<file path="config.mk">
export PLATFORM = ihp-sg13g2
export DESIGN_NAME = cdce62005_spi_responder
export DESIGN_NICKNAME = d
export VERILOG_FILES = /design/src/rtl/cdce62005_spi_responder_pkg.sv /design/src/rtl/cdce62005_spi_responder_sync.sv /design/src/rtl/cdce62005_spi_responder.sv
export SDC_FILE = /design/constraint.sdc
export NUM_CORES = 1
export LEC_CHECK = 0
export BUFFER_PORTS_ARGS = -buffer_cell sg13g2_buf_2
export CAP_MARGIN = 20
export CORE_ASPECT_RATIO = 1.4
export CORE_UTILIZATION = 30
export CTS_CLUSTER_DIAMETER = 60
export CTS_CLUSTER_SIZE = 7
export DETAILED_ROUTE_END_ITERATION = 10
export PLACE_DENSITY = 0.5
export SLEW_MARGIN = 15
export SYNTH_ARGS = -nofsm -noshare
export SYNTH_HDL_FRONTEND = slang
export SYNTH_SLANG_ARGS = --single-unit
</file>
<file path="constraint.sdc">
create_clock -name clk -period 2.05 [get_ports clk]
set_input_delay 0.205 -clock clk [delete_from_list [all_inputs] [get_ports clk]]
set_output_delay 0.205 -clock clk [all_outputs]
set_load 0.03 [all_outputs]
</file>
<file path="src/rtl/cdce62005_spi_responder_pkg.sv">
// Shared constants and types for the CDCE62005 SPI register responder.
// The optional EEPROM shadow bank is enabled with the CDCE_EEPROM_EN macro.
package cdce_spi_pkg;

    localparam int          FRAME_LEN  = 32;
    localparam int          NUM_REGS   = 9;
    localparam logic [3:0]  CMD_READ   = 4'hE;
    localparam logic [31:0] CMD_EEPROM = 32'h1F;
    localparam logic [3:0]  EE_ADDR    = 4'hF;

    typedef enum logic [1:0] {
        IDLE,
        RX,
        DECODE
    } state_t;

    typedef logic [27:0] reg_word_t;

endpackage

</file>
<file path="src/rtl/cdce62005_spi_responder_sync.sv">
// Two-flop synchronizer for one SPI input plus single-cycle rise/fall pulses.
module spi_edge_sync #(
    parameter logic RST_VAL = 1'b0
) (
    input  logic clk,
    input  logic rst_n,
    input  logic din,
    output logic dout,
    output logic rise,
    output logic fall
);

    logic s1, s2, s3;

    // NOTE: sequential state uses non-blocking assignments so every flop samples pre-edge values.
    always_ff @(posedge clk or negedge rst_n) begin
        if (!rst_n) begin
            s1 <= RST_VAL;
            s2 <= RST_VAL;
            s3 <= RST_VAL;
        end else begin
            s1 <= din;
            s2 <= s1;
            s3 <= s2;
        end
    end

    assign dout = s2;
    assign rise = s2 & ~s3;
    assign fall = ~s2 & s3;

endmodule

</file>
<file path="src/rtl/cdce62005_spi_responder.sv">
// CDCE62005-style SPI register responder: 32-bit LSB-first frames, 9-word bank, readback.
// Define CDCE_EEPROM_EN to add the EEPROM shadow bank and its copy/readback commands.
module cdce62005_spi_responder
    import cdce_spi_pkg::*;
(
    input  logic        clk,
    input  logic        rst_n,
    input  logic        spi_clk,
    input  logic        spi_le,
    input  logic        spi_mosi,
    output logic        spi_miso,
    output logic        word_valid,
    output logic [3:0]  word_addr,
    output logic [27:0] word_data,
    output logic        frame_err,
    output logic        cmd_err,
    input  logic [3:0]  bank_rd_addr,
    output logic [27:0] bank_rd_data
);

    logic sclk_s_unused, sclk_rise, sclk_fall;
    logic le_s_unused, le_rise, le_fall;
    logic mosi_s, mosi_rise_unused, mosi_fall_unused;

    spi_edge_sync #(.RST_VAL(1'b0)) u_sync_clk (
        .clk(clk), .rst_n(rst_n), .din(spi_clk),
        .dout(sclk_s_unused), .rise(sclk_rise), .fall(sclk_fall));

    // The latch-enable line idles high, so its synchronizer resets high to avoid a false frame start.
    spi_edge_sync #(.RST_VAL(1'b1)) u_sync_le (
        .clk(clk), .rst_n(rst_n), .din(spi_le),
        .dout(le_s_unused), .rise(le_rise), .fall(le_fall));

    spi_edge_sync #(.RST_VAL(1'b0)) u_sync_mosi (
        .clk(clk), .rst_n(rst_n), .din(spi_mosi),
        .dout(mosi_s), .rise(mosi_rise_unused), .fall(mosi_fall_unused));

    state_t      state, state_nxt;
    logic [5:0]  bit_cnt;
    logic [31:0] rx_word;
    reg_word_t   bank [NUM_REGS];
    logic [3:0]  rd_ptr;
    logic        rd_pending;
    logic        tx_active;
    logic [31:0] tx_shift;
    logic [31:0] tx_load;
    logic        wv_pend;

    logic frame_start, frame_end, clk_take;
    logic dec_write, dec_read, dec_eeprom, dec_bad;
    logic [3:0] nib;

`ifdef CDCE_EEPROM_EN
    reg_word_t  shadow [NUM_REGS];
    logic [3:0] ee_idx;
`endif

    assign nib = rx_word[3:0];

    // NOTE: every signal assigned in always_comb gets a default first so no latch is inferred.
    always_comb begin
        state_nxt   = state;
        frame_start = 1'b0;
        frame_end   = 1'b0;
        clk_take    = 1'b0;
        dec_write   = 1'b0;
        dec_read    = 1'b0;
        dec_eeprom  = 1'b0;
        dec_bad     = 1'b0;
        case (state)
            IDLE: begin
                if (le_fall) begin
                    frame_start = 1'b1;
                    state_nxt   = RX;
                end
            end
            RX: begin
                // A clock edge coinciding with the frame end belongs to no bit.
                clk_take = sclk_rise & ~le_rise;
                if (le_rise) begin
                    frame_end = 1'b1;
                    state_nxt = (bit_cnt == 6'(FRAME_LEN)) ? DECODE : IDLE;
                end
            end
            DECODE: begin
                state_nxt = IDLE;
                if (nib < 4'(NUM_REGS))
                    dec_write = 1'b1;
                else if (nib == CMD_READ)
                    dec_read = 1'b1;
`ifdef CDCE_EEPROM_EN
                else if (rx_word == CMD_EEPROM)
                    dec_eeprom = 1'b1;
`endif
                else
                    dec_bad = 1'b1;
            end
            default: state_nxt = IDLE;
        endcase
    end

    always_ff @(posedge clk or negedge rst_n) begin
        if (!rst_n) begin
            state   <= IDLE;
            bit_cnt <= '0;
            rx_word <= '0;
        end else begin
            state <= state_nxt;
            if (frame_start) begin
                bit_cnt <= '0;
                rx_word <= '0;
            end else if (clk_take) begin
                if (bit_cnt < 6'(FRAME_LEN))
                    rx_word[bit_cnt[4:0]] <= mosi_s;
                if (bit_cnt < 6'(FRAME_LEN + 1))
                    bit_cnt <= bit_cnt + 6'd1;
            end
        end
    end

    // NOTE: the bank is reset explicitly because its contents are architecturally visible on readback.
    always_ff @(posedge clk or negedge rst_n) begin
        if (!rst_n) begin
            for (int i = 0; i < NUM_REGS; i++) bank[i] <= '0;
        end else if (dec_write) begin
            bank[nib] <= rx_word[31:4];
        end
    end

`ifdef CDCE_EEPROM_EN
    always_ff @(posedge clk or negedge rst_n) begin
        if (!rst_n) begin
            for (int i = 0; i < NUM_REGS; i++) shadow[i] <= '0;
        end else if (dec_eeprom) begin
            for (int i = 0; i < NUM_REGS; i++) shadow[i] <= bank[i];
        end
    end
`endif

    // Commit pulse trails the bank write by one cycle; address and data are already stable.
    always_ff @(posedge clk or negedge rst_n) begin
        if (!rst_n) begin
            wv_pend    <= 1'b0;
            word_valid <= 1'b0;
            word_addr  <= '0;
            word_data  <= '0;
            frame_err  <= 1'b0;
            cmd_err    <= 1'b0;
        end else begin
            wv_pend    <= dec_write;
            word_valid <= wv_pend;
            frame_err  <= frame_end && (bit_cnt != 6'(FRAME_LEN));
            cmd_err    <= dec_bad;
            if (dec_write) begin
                word_addr <= nib;
                word_data <= rx_word[31:4];
            end
        end
    end

    always_comb begin
        tx_load = {28'd0, rd_ptr};
        if (rd_ptr < 4'(NUM_REGS))
            tx_load = {bank[rd_ptr], rd_ptr};
`ifdef CDCE_EEPROM_EN
        else if (rd_ptr == EE_ADDR)
            tx_load = {shadow[ee_idx], ee_idx};
`endif
    end

    always_ff @(posedge clk or negedge rst_n) begin
        if (!rst_n) begin
            rd_ptr     <= '0;
            rd_pending <= 1'b0;
`ifdef CDCE_EEPROM_EN
            ee_idx     <= '0;
`endif
        end else if (dec_read) begin
            rd_ptr     <= rx_word[7:4];
            rd_pending <= 1'b1;
`ifdef CDCE_EEPROM_EN
            ee_idx     <= '0;
`endif
        end else if (frame_end && tx_active) begin
`ifdef CDCE_EEPROM_EN
            // Shadow readback stays armed until all nine words have gone out.
            if (rd_ptr == EE_ADDR && ee_idx != 4'(NUM_REGS - 1)) begin
                ee_idx <= ee_idx + 4'd1;
            end else begin
                rd_pending <= 1'b0;
                ee_idx     <= '0;
            end
`else
            rd_pending <= 1'b0;
`endif
        end
    end

    always_ff @(posedge clk or negedge rst_n) begin
        if (!rst_n) begin
            tx_active <= 1'b0;
            tx_shift  <= '0;
        end else if (frame_start && rd_pending) begin
            tx_active <= 1'b1;
            tx_shift  <= tx_load;
        end else if (frame_end) begin
            tx_active <= 1'b0;
        end else if (state == RX && tx_active && sclk_fall) begin
            tx_shift <= {1'b0, tx_shift[31:1]};
        end
    end

    assign spi_miso     = tx_active & tx_shift[0];
    assign bank_rd_data = (bank_rd_addr < 4'(NUM_REGS)) ? bank[bank_rd_addr] : '0;

endmodule

</file>
==> results.json, run 1 <==
{
  "avgViaCountPerCell": 7.35,
  "grt_max_degree": 9,
  "ys_seq_elements": 374,
  "postSynthAreaPerCell_um2": 22.5,
  "arrival_ps": 1870,
  "critPathBufInv": 2,
  "slowest_delay_ps": 460,
  "fin_cells": 1786,
  "finalClockSkew_ps": 9.92,
  "grt_setup_unrepaired": "no",
  "grt_pass1_vias": 14000,
  "finalHoldViolCount": 0,
  "ys.flop_type": "dfrbpq_1",
  "die_w_um": 323,
  "gp_congestion": 0.455,
  "first_pass_iters": 4,
  "final_cell_mix": "dfrbpq_1, mux2_1, buf_1",
  "design.portCount": 73,
  "num_rows": 106,
  "status": "finished clean",
  "slowest_stage": "and3_1",
  "fin_util_pct": 33.6,
  "taps": 0,
  "hp-class": "reg -> reg",
  "cts_made_buffers": 63,
  "combPwrFrac_pct": 4.7,
  "areaGrowthSynthToFinish_pct": 11.2,
  "relSlewSlack_pct": 82.0,
  "r2r_setup_slack_ps": 350,
  "p_switching_mw": 2.98,
  "vdd_drop_max_uv": 5870,
  "drc": 0,
  "grt_usage_pct": 7.47,
  "setup_tns_ps": 0,
  "cts_tree": "built",
  "syn_inst": 1550,
  "pwr-share-clk_pct": 38.9,
  "die_area_um2": 142000,
  "synth.distinct_cells": 37,
  "core_um2": 115000,
  "start_util_pct": 30.2,
  "finalSetupViolations": 0,
  "worstRegToRegCells": 6,
  "clock_latency_ps": 290,
  "die_h_um": 438,
  "period_needed_ps": 1700,
  "max-cap-violations": 0,
  "drt_wl_total_um": 81300,
  "yosysWarnings": 1,
  "post-route-period-util_pct": 83.1,
  "drt-initial-drc-count": 741,
  "max_freq_ghz": 0.587,
  "crit_fanout": 8,
  "antenna_found_initial": 0,
  "path_delay_family": "simple AND/OR/NAND/NOR gates",
  "critPathKind": "reg -> reg",
  "synth_nets": 1559,
  "syn_area_um2": 34800,
  "root_buffer": "buf_16",
  "nNetsFinal": 1793,
  "dp_cells": 1716,
  "p_seq_share_pct": 56.4,
  "portBuffers": 72,
  "path_cells": "buf_1 -> nand2b_2 -> nor3_2 -> and3_1 -> buf_4 -> mux2_1",
  "cp_data_required_time_ps": 2220,
  "crit_end": "bank[146]$_DFFE_PN0P_",
  "power_mw": 18.0,
  "clock_sinks": 374,
  "grt_overflow": 0,
  "timing.rr.start": "state[0]$_DFFE_PN0P_",
  "postRouteAntennaNets": 0,
  "drv_fanout": 0,
  "h-tree-depth": 3,
  "diodes": 0,
  "cts_setup_buffers": 0,
  "clkSlewWorstSetupHoldPaths_ps": 20,
  "p_leak_nw": 5020,
  "vias": 13100,
  "grt_pass1_wl_um": 118000,
  "clockBufferDepth": 3,
  "place_hpwl_um": 62600,
  "worstSetupStartpoint": "state[0]$_DFFE_PN0P_",
  "reg2reg_to": "bank[146]$_DFFE_PN0P_",
  "drive_gt1_share_pct": 11.5,
  "final_common_cell": "dfrbpq_1",
  "routedWlPerCell_um": 45.5,
  "crit_cells": 6,
  "slew_violations": 0,
  "yosysSeqAreaShare_pct": 52.6,
  "swShare_pct": 16.6,
  "startpoint_type": "flip-flop",
  "internal_power_mw": 15.0,
  "endpoint_kind": "flip-flop",
  "tightestPinTransition_ps": 452,
  "p_per_area_nw_per_um2": 463
}
## worst min-delay path by stage
stage | startpoint | to | slack (ps) | cells past startpoint
finish | u_sync_le.s1$_DFF_PN1_ | u_sync_le.dout$_DFF_PN1_ | 190 | 0
global route | u_sync_mosi.s1$_DFF_PN0_ | u_sync_mosi.dout$_DFF_PN0_ | 200 | 0
CTS | u_sync_mosi.s1$_DFF_PN0_ | u_sync_mosi.dout$_DFF_PN0_ | 190 | 0
detailed placement | u_sync_mosi.s1$_DFF_PN0_ | u_sync_mosi.dout$_DFF_PN0_ | 180 | 0
global placement | u_sync_le.s1$_DFF_PN1_ | u_sync_le.dout$_DFF_PN1_ | 180 | 0
floorplan | u_sync_clk.s1$_DFF_PN0_ | u_sync_clk.dout$_DFF_PN0_ | 180 | 0
## synthesized netlist by cell type (all sizes together), types with 4 or more instances
cell type | instances | area (um2)
dfrbpq | 374 | 18300
mux2 | 306 | 5550
buf | 177 | 1940
o21ai | 159 | 1440
mux4 | 95 | 3620
nand2 | 94 | 686
a21oi | 61 | 553
nor2 | 53 | 396
inv | 47 | 258
a21o | 41 | 521
nor2b | 36 | 334
a221oi | 21 | 305
a22oi | 20 | 217
nand2b | 16 | 156
nor3 | 11 | 107
nand3 | 8 | 72.6
and2 | 6 | 54.4
nor4 | 6 | 76.2
or2 | 5 | 47.2
nand3b | 4 | 50.8
## through the flow
| stage | hold slack [ps] | setup slack [ps] | cell area [um2] |
|---|---|---|---|
| after global routing | 196 | 222 | 38700 |
| final | 191 | 346 | 38700 |
| after detailed placement | 184 | 282 | 35700 |
| after CTS | 191 | 301 | 38700 |
| after global placement | 184 | 281 | 35700 |
| after floorplan | 184 | 655 | 34800 |
## registers in the layout, summed over array words and instances (netlist names)
signal / cells
tx_active: 1
word_valid: 1
rd_pending: 1
u_sync_clk.s1: 1
rx_word: 32
bank: 252
u_sync_le.s3: 1
state: 2
u_sync_le.dout: 1
wv_pend: 1
word_addr: 4
u_sync_clk.s3: 1
bit_cnt: 6
u_sync_mosi.dout: 1
frame_err: 1
u_sync_clk.dout: 1
u_sync_le.s1: 1
tx_shift: 32
rd_ptr: 4
word_data: 28
cmd_err: 1
u_sync_mosi.s1: 1
## power groups by stage
stage	clock network, mW	logic (mW)	registers, mW
3_5_place_dp	0	0.831	10.2
2_1_floorplan	0	0.639	10.1
4_1_cts	7.02	0.838	10.1
5_1_grt	7.30	0.912	10.1
3_3_place_gp	0	0.824	10.2
6_report	6.99	0.840	10.1
## kinds of logic after synthesis
kind of cell              after synthesis  share of synthesized area (%)
buffers and inverters                 224                           6.30
and+or+nand+nor                       248                           6.00
AOI/OAI and AO/OA                     302                           8.72
muxes                                 401                           26.3
DFF                                   374                           52.6
xor gates and xnor gates                1                         0.0417
## metal layers
layer / wire length, um / GRT usage, % / part of all wire, %
Metal2: 44300 / 18.7 / 54
Metal3: 35500 / 11.7 / 44
Metal4: 1480 / 0.0773 / 1.8
Metal5: 23 / 0 / 0.028
## area by class of cell
cell class | count | area, um2
Inverter | 47 | 258
Clock buffer | 66 | 2970
Timing Repair Buffer | 346 | 2870
Multi-Input combinational cell | 952 | 14300
Clock inverter | 1 | 5.44
Sequential cell | 374 | 18300
Fill cell | 7206 | 76500
## what timing repair did
item / 4_1_cts / 5_1_grt
gates resized for setup: 0 / 0
hold buffers: 3 / 0
endpoints found under the hold margin: 3 / 0
No activity file was read; power rests on OpenSTA's default activity.
==> run 2: changes to the inputs <==
--- a/config.mk
+++ b/config.mk
@@ -12,7 +12,7 @@
 export CTS_CLUSTER_DIAMETER = 60
 export CTS_CLUSTER_SIZE = 7
 export DETAILED_ROUTE_END_ITERATION = 10
-export PLACE_DENSITY = 0.5
+export PLACE_DENSITY = 0.52
 export SLEW_MARGIN = 15
 export SYNTH_ARGS = -nofsm -noshare
 export SYNTH_HDL_FRONTEND = slang
==> constraint.sdc (replaced) <==
create_clock -name clk -period 1.4 [get_ports clk]
set_input_delay 0.14 -clock clk [delete_from_list [all_inputs] [get_ports clk]]
set_output_delay 0.14 -clock clk [all_outputs]
set_load 0.03 [all_outputs]
==> run 2 against run 1 <==
The flow now finishes with violations (setup timing); sequential power is 47% higher; via count is 3.0% higher; total power is 48% higher; non-clock buffer count is 94 higher; fmax is 16% higher; worst setup slack worse by 410 ps; critical path depth is 9 higher; global-route usage hardly changed; first-iteration DRC count is 11% higher; largest cell class unchanged.
==> results.json, run 2 (synthesized netlist as in run 1, its figures left out) <==
{
  "fin_ws_ps": -68.7,
  "clock_latency_ps": 290,
  "first_pass_iters": 4,
  "internal_power_mw": 22.1,
  "crit_fanout": 2,
  "power_mw": 26.5,
  "reg_top3": "bank (252), rx_word (32), tx_shift (32)",
  "hp-class": "reg -> reg",
  "drt-initial-drc-count": 823,
  "place_hpwl_um": 62300,
  "fin_cells": 1885,
  "wl_metal3_um": 34700,
  "reg2reg_to": "tx_shift[31]$_DFFE_PN0P_",
  "start_util_pct": 30.2,
  "largest_reg_flops": 252,
  "dr_wl_metal4_um": 2130,
  "setup_tns_ps": -68.7,
  "post-route-period-util_pct": 105,
  "final_cell_mix": "dfrbpq_1, mux2_1, buf_1",
  "grt_pass1_vias": 14300,
  "relSlewSlack_pct": 86.8,
  "finalSetupViolations": 1,
  "slew_violations": 0,
  "num_rows": 106,
  "antenna_found_initial": 0,
  "p_leak_nw": 4930,
  "arrival_ps": 1630,
  "die_w_um": 323,
  "grt_setup_unrepaired": "yes",
  "avgViaCountPerCell": 7.18,
  "cts_made_buffers": 65,
  "grt_pass1_wl_um": 118000,
  "period_needed_ps": 1470,
  "hold_end": "word_valid$_DFF_PN0_",
  "p_seq_share_pct": 55.9,
  "place_area_um2": 37300,
  "clkSlewWorstSetupHoldPaths_ps": 20,
  "vias": 13500,
  "die_area_um2": 142000,
  "drv_fanout": 0,
  "vdd_drop_max_uv": 7880,
  "r2r_setup_slack_ps": -70,
  "critPathBufInv": 11,
  "nNetsFinal": 1889,
  "endpoint_kind": "flip-flop",
  "whs_ps": 189,
  "max_freq_ghz": 0.681,
  "path_cells": "buf_1 -> buf_1 -> buf_1 -> buf_1 -> buf_1 -> buf_1 -> buf_1 -> buf_1 -> buf_1 -> buf_1 -> buf_1 -> mux2_1 -> a22oi_1 -> a21o_1 -> a22oi_1",
  "final_common_cell": "dfrbpq_1",
  "h-tree-depth": 3,
  "cts_tree": "built",
  "design_area_um2": 40800,
  "grt_usage_pct": 7.43,
  "portBuffers": 72,
  "clockBufferDepth": 3,
  "slowest_stage": "dfrbpq_2",
  "hp-start": "wv_pend$_DFF_PN0_",
  "violations": "setup timing",
  "root_buffer": "buf_16",
  "core_um2": 115000,
  "drc": 0,
  "clock_sinks": 374,
  "path_delay_family": "buffers and inverters",
  "drt_wl_total_um": 81400,
  "cp_data_required_time_ps": 1560,
  "regMostFlops": "bank",
  "die_h_um": 438,
  "worstRegToRegCells": 15,
  "design.portCount": 73,
  "slowest_delay_ps": 190,
  "startpoint_type": "flip-flop",
  "diodes": 0,
  "combPwrFrac_pct": 5.2,
  "drive_gt1_share_pct": 20.3,
  "p_per_area_nw_per_um2": 649,
  "max-cap-violations": 0,
  "taps": 0,
  "timing.rr.start": "bank[195]$_DFFE_PN0P_",
  "gp_congestion": 0.463,
  "swShare_pct": 16.6,
  "tightestPinTransition_ps": 330,
  "finalHoldViolCount": 0,
  "routedWlPerCell_um": 43.2,
  "grt_overflow": 0,
  "wl_metal2_um": 44500,
  "status": "finished with violations",
  "postRouteAntennaNets": 0,
  "p_switching_mw": 4.41,
  "pre_cts_slack_ps": 24.5,
  "critPathKind": "reg -> reg",
  "areaGrowthSynthToFinish_pct": 17.3,
  "fin_util_pct": 35.5,
  "finalClockSkew_ps": 7.60,
  "dp_cells": 1771,
  "path_common_cell": "buf_1",
  "whs_path_depth": 0,
  "pwr-share-clk_pct": 38.9,
  "grt_max_degree": 9
}
-- run 2: layout make-up --
class                           count  area (um2)
Inverter                           47         258
Sequential cell                   374       18400
Clock buffer                       66        2990
Timing Repair Buffer              440        4760
Multi-Input combinational cell    952       14400
Fill cell                        7091       74400
Clock inverter                      6        45.4
-- run 2: worst reg2reg max path, stage delays in order, from the launching register on --
cell and delay, ps:
dfrbpq_2 190, buf_1 70, buf_1 70, buf_1 80
buf_1 70, buf_1 60, buf_1 60, buf_1 70
buf_1 70, buf_1 60, buf_1 60, buf_1 80
mux2_1 110, a22oi_1 60, a21o_1 130, a22oi_1 90
-- run 2: per-layer routing --
metal | track usage (%) | vias up | share of wire (%)
Metal1 | - | 6665 | -
Metal2 | 18.8 | 6584 | 55
Metal3 | 11.5 | 282 | 43
Metal4 | 0.161 | 0 | 2.6
Metal5 | 0 | - | 0
-- run 2: what timing repair did --
item	CTS	global route
setup endpoints to repair	6	108
resized for setup	17	51
hold endpoints to repair	3	0
hold buffers	3	0
setup buffers	13	26
pin swaps	6	14
-- run 2: worst max-delay path by stage --
stage,start,endpoint,depth (start not counted)
floorplan,bank_rd_addr[2],bank_rd_data[11],6
global placement,bank_rd_addr[1],bank_rd_data[26],7
detailed placement,u_sync_le.dout$_DFF_PN1_,rx_word[7]$_DFFE_PN0P_,7
CTS,bank[195]$_DFFE_PN0P_,bank_rd_data[27],5
global route,bank[195]$_DFFE_PN0P_,tx_shift[31]$_DFFE_PN0P_,15
finish,bank[195]$_DFFE_PN0P_,tx_shift[31]$_DFFE_PN0P_,15
-- run 2: power groups by stage --
stage / registers (mW) / clock network, mW / logic, mW
after global routing: 14.8 / 10.8 / 1.51
after floorplan: 14.8 / 0 / 0.936
after detailed placement: 14.9 / 0 / 1.36
after CTS: 14.8 / 10.4 / 1.37
after global placement: 14.9 / 0 / 1.34
final: 14.8 / 10.3 / 1.38
==> run 3: changes to the inputs <==
--- a/config.mk
+++ b/config.mk
@@ -12,7 +12,7 @@
 export CTS_CLUSTER_DIAMETER = 60
 export CTS_CLUSTER_SIZE = 7
 export DETAILED_ROUTE_END_ITERATION = 10
-export PLACE_DENSITY = 0.52
+export PLACE_DENSITY_LB_ADDON = 0.25
 export SLEW_MARGIN = 15
 export SYNTH_ARGS = -nofsm -noshare
 export SYNTH_HDL_FRONTEND = slang
==> run 3 against run 2 <==
The flow now finishes without violations; worst hold slack improved by 0.90 ps; fmax rose by 7.9%; first-iteration DRC count decreased by 6.1%; critical endpoint is now rx_word[11]$_DFFE_PN0P_; via count fell by 0.84%; clock power about the same; routed wire length rose by 3.1%; sequential share of layout area up 0.16 points; final cell count is 0.42% lower.
==> results.json, run 3 (synthesized netlist as in run 1, its figures left out) <==
{
  "clkSlewWorstSetupHoldPaths_ps": 20,
  "die_area_um2": 142000,
  "final_common_cell": "dfrbpq_1",
  "path_cells": "buf_2 -> nand3b_1 -> a21o_1 -> a221oi_1 -> buf_4 -> buf_4 -> nand2_1 -> a21o_1",
  "crit_cells": 8,
  "place_hpwl_um": 65000,
  "crit_fanout": 8,
  "hp-start": "u_sync_le.s1$_DFF_PN1_",
  "dp_cells": 1767,
  "grt_overflow": 0,
  "status": "finished clean",
  "core_um2": 115000,
  "largest_reg_flops": 252,
  "taps": 0,
  "vdd_drop_max_uv": 10700,
  "relSlewSlack_pct": 88.6,
  "antenna_found_initial": 0,
  "worstRegToRegCells": 8,
  "routedWlPerCell_um": 44.7,
  "p_leak_nw": 4940,
  "fin_cells": 1877,
  "setup_tns_ps": 0,
  "regArea_um2": 18400,
  "postRouteAntennaNets": 0,
  "die_w_um": 323,
  "critPathBufInv": 3,
  "hp-class": "reg -> reg",
  "die_h_um": 438,
  "regMostFlops": "bank",
  "drive_gt1_share_pct": 19.9,
  "clockBufferDepth": 3,
  "start_util_pct": 30.2,
  "tightestPinTransition_ps": 286,
  "design_area_um2": 40700,
  "drv_fanout": 0,
  "max-cap-violations": 0,
  "reg_top3": "bank (252), rx_word (32), tx_shift (32)",
  "root_buffer": "buf_16",
  "drc": 0,
  "grt_max_degree": 9,
  "portBuffers": 72,
  "slowest_delay_ps": 220,
  "first_pass_iters": 5,
  "vias": 13400,
  "finalSetupViolations": 0,
  "finalHoldViolCount": 0,
  "grt_setup_unrepaired": "yes",
  "num-fill-cells": 7123,
  "timing.rr.start": "state[0]$_DFFE_PN0P_",
  "p_per_area_nw_per_um2": 648,
  "arrival_ps": 1540,
  "clock_latency_ps": 290,
  "drt-initial-drc-count": 773,
  "grt_usage_pct": 7.67,
  "endpoint_kind": "flip-flop",
  "path_delay_family": "compound AO/OA/AOI/OAI gates",
  "period_needed_ps": 1360,
  "drt_wl_total_um": 83900,
  "grt_pass1_wl_um": 121000,
  "crit_end": "rx_word[11]$_DFFE_PN0P_",
  "slowest_stage": "dfrbpq_2",
  "design.portCount": 73,
  "multiInputGateArea_um2": 14400,
  "gp_congestion": 0.463,
  "cp_data_required_time_ps": 1570,
  "place_area_um2": 37200,
  "final_cell_mix": "dfrbpq_1, mux2_1, buf_1",
  "critPathKind": "reg -> reg",
  "h-tree-depth": 3,
  "areaGrowthSynthToFinish_pct": 16.9,
  "post-route-period-util_pct": 97.2,
  "r2r_setup_slack_ps": 40,
  "clock_sinks": 374,
  "cts_made_buffers": 64,
  "num_rows": 106,
  "max_freq_ghz": 0.735,
  "reg2reg_to": "rx_word[11]$_DFFE_PN0P_",
  "nNetsFinal": 1880,
  "startpoint_type": "flip-flop",
  "cts_tree": "built",
  "finalClockSkew_ps": 8.97,
  "whs_ps": 190,
  "grt_pass1_vias": 14400,
  "diodes": 0,
  "avgViaCountPerCell": 7.15,
  "worstSetupStartpoint": "state[0]$_DFFE_PN0P_",
  "slew_violations": 0
}
run 3: cell types whose count changed in the layout (fill, tap and decap cells not counted), moves of 3 or more:
cell      delta
buf_1        +3
buf_2       -12
buf_4        +4
buf_8        -3
dfrbpq_1     -7
dfrbpq_2     +7
run 3: worst register-to-register path: stages, from the launching register on:
cell,delay [ps]
dfrbpq_2,220
buf_2,110
nand3b_1,110
a21o_1,150
a221oi_1,200
buf_4,180
buf_4,120
nand2_1,50
a21o_1,120
run 3: metrics by stage:
| stage | utilization, % | power, mW | worst slack (ps) |
|---|---|---|---|
| after floorplan | - | 15.8 | 135 |
| after global placement | 32.3 | 16.2 | 27.8 |
| after detailed placement | 32.3 | 16.2 | -17.2 |
| after CTS | 35.1 | 26.4 | -21.0 |
| after global routing | 35.4 | 27.0 | -80.6 |
| final | 35.4 | 26.4 | 38.7 |
run 3: worst min path at each step:
stage	depth (start not counted)	to
2_1_floorplan	0	u_sync_clk.s1$_DFF_PN0_
3_3_place_gp	0	u_sync_mosi.dout$_DFF_PN0_
3_5_place_dp	0	u_sync_le.dout$_DFF_PN1_
4_1_cts	0	u_sync_le.dout$_DFF_PN1_
5_1_grt	0	u_sync_le.dout$_DFF_PN1_
6_report	0	u_sync_le.dout$_DFF_PN1_
run 3: where the power goes:
group          internal [mW]  switching [mW]
Clock                   6.81            3.43
Combinational          0.532           0.802
Sequential              14.7           0.138
Total                   22.0            4.37
run 3: what timing repair did:
item                       CTS  global route
setup endpoints to repair   10            54
hold buffers                 3             0
hold endpoints to repair     3             0
setup buffers               15            20
pin swaps                    5            10
resized for setup           26            42
run 3: per-layer routing:
metal	part of all wire [%]	vias to the layer above	wire length, um	global-route usage (%)
Metal5	0.013	-	11	0
Metal4	2.5	2	2100	0.0684
Metal3	43	279	35700	11.9
Metal2	55	6493	46000	19.4
Metal1	-	6644	-	-
run 3: final cells by class:
cell class | instances | share of cell area, %
clock buffer | 66 | 7.30
clock inverter | 6 | 0.0891
inverter | 47 | 0.633
multi-input combinational | 952 | 35.3
sequential | 374 | 45.2
timing repair buffer | 432 | 11.5
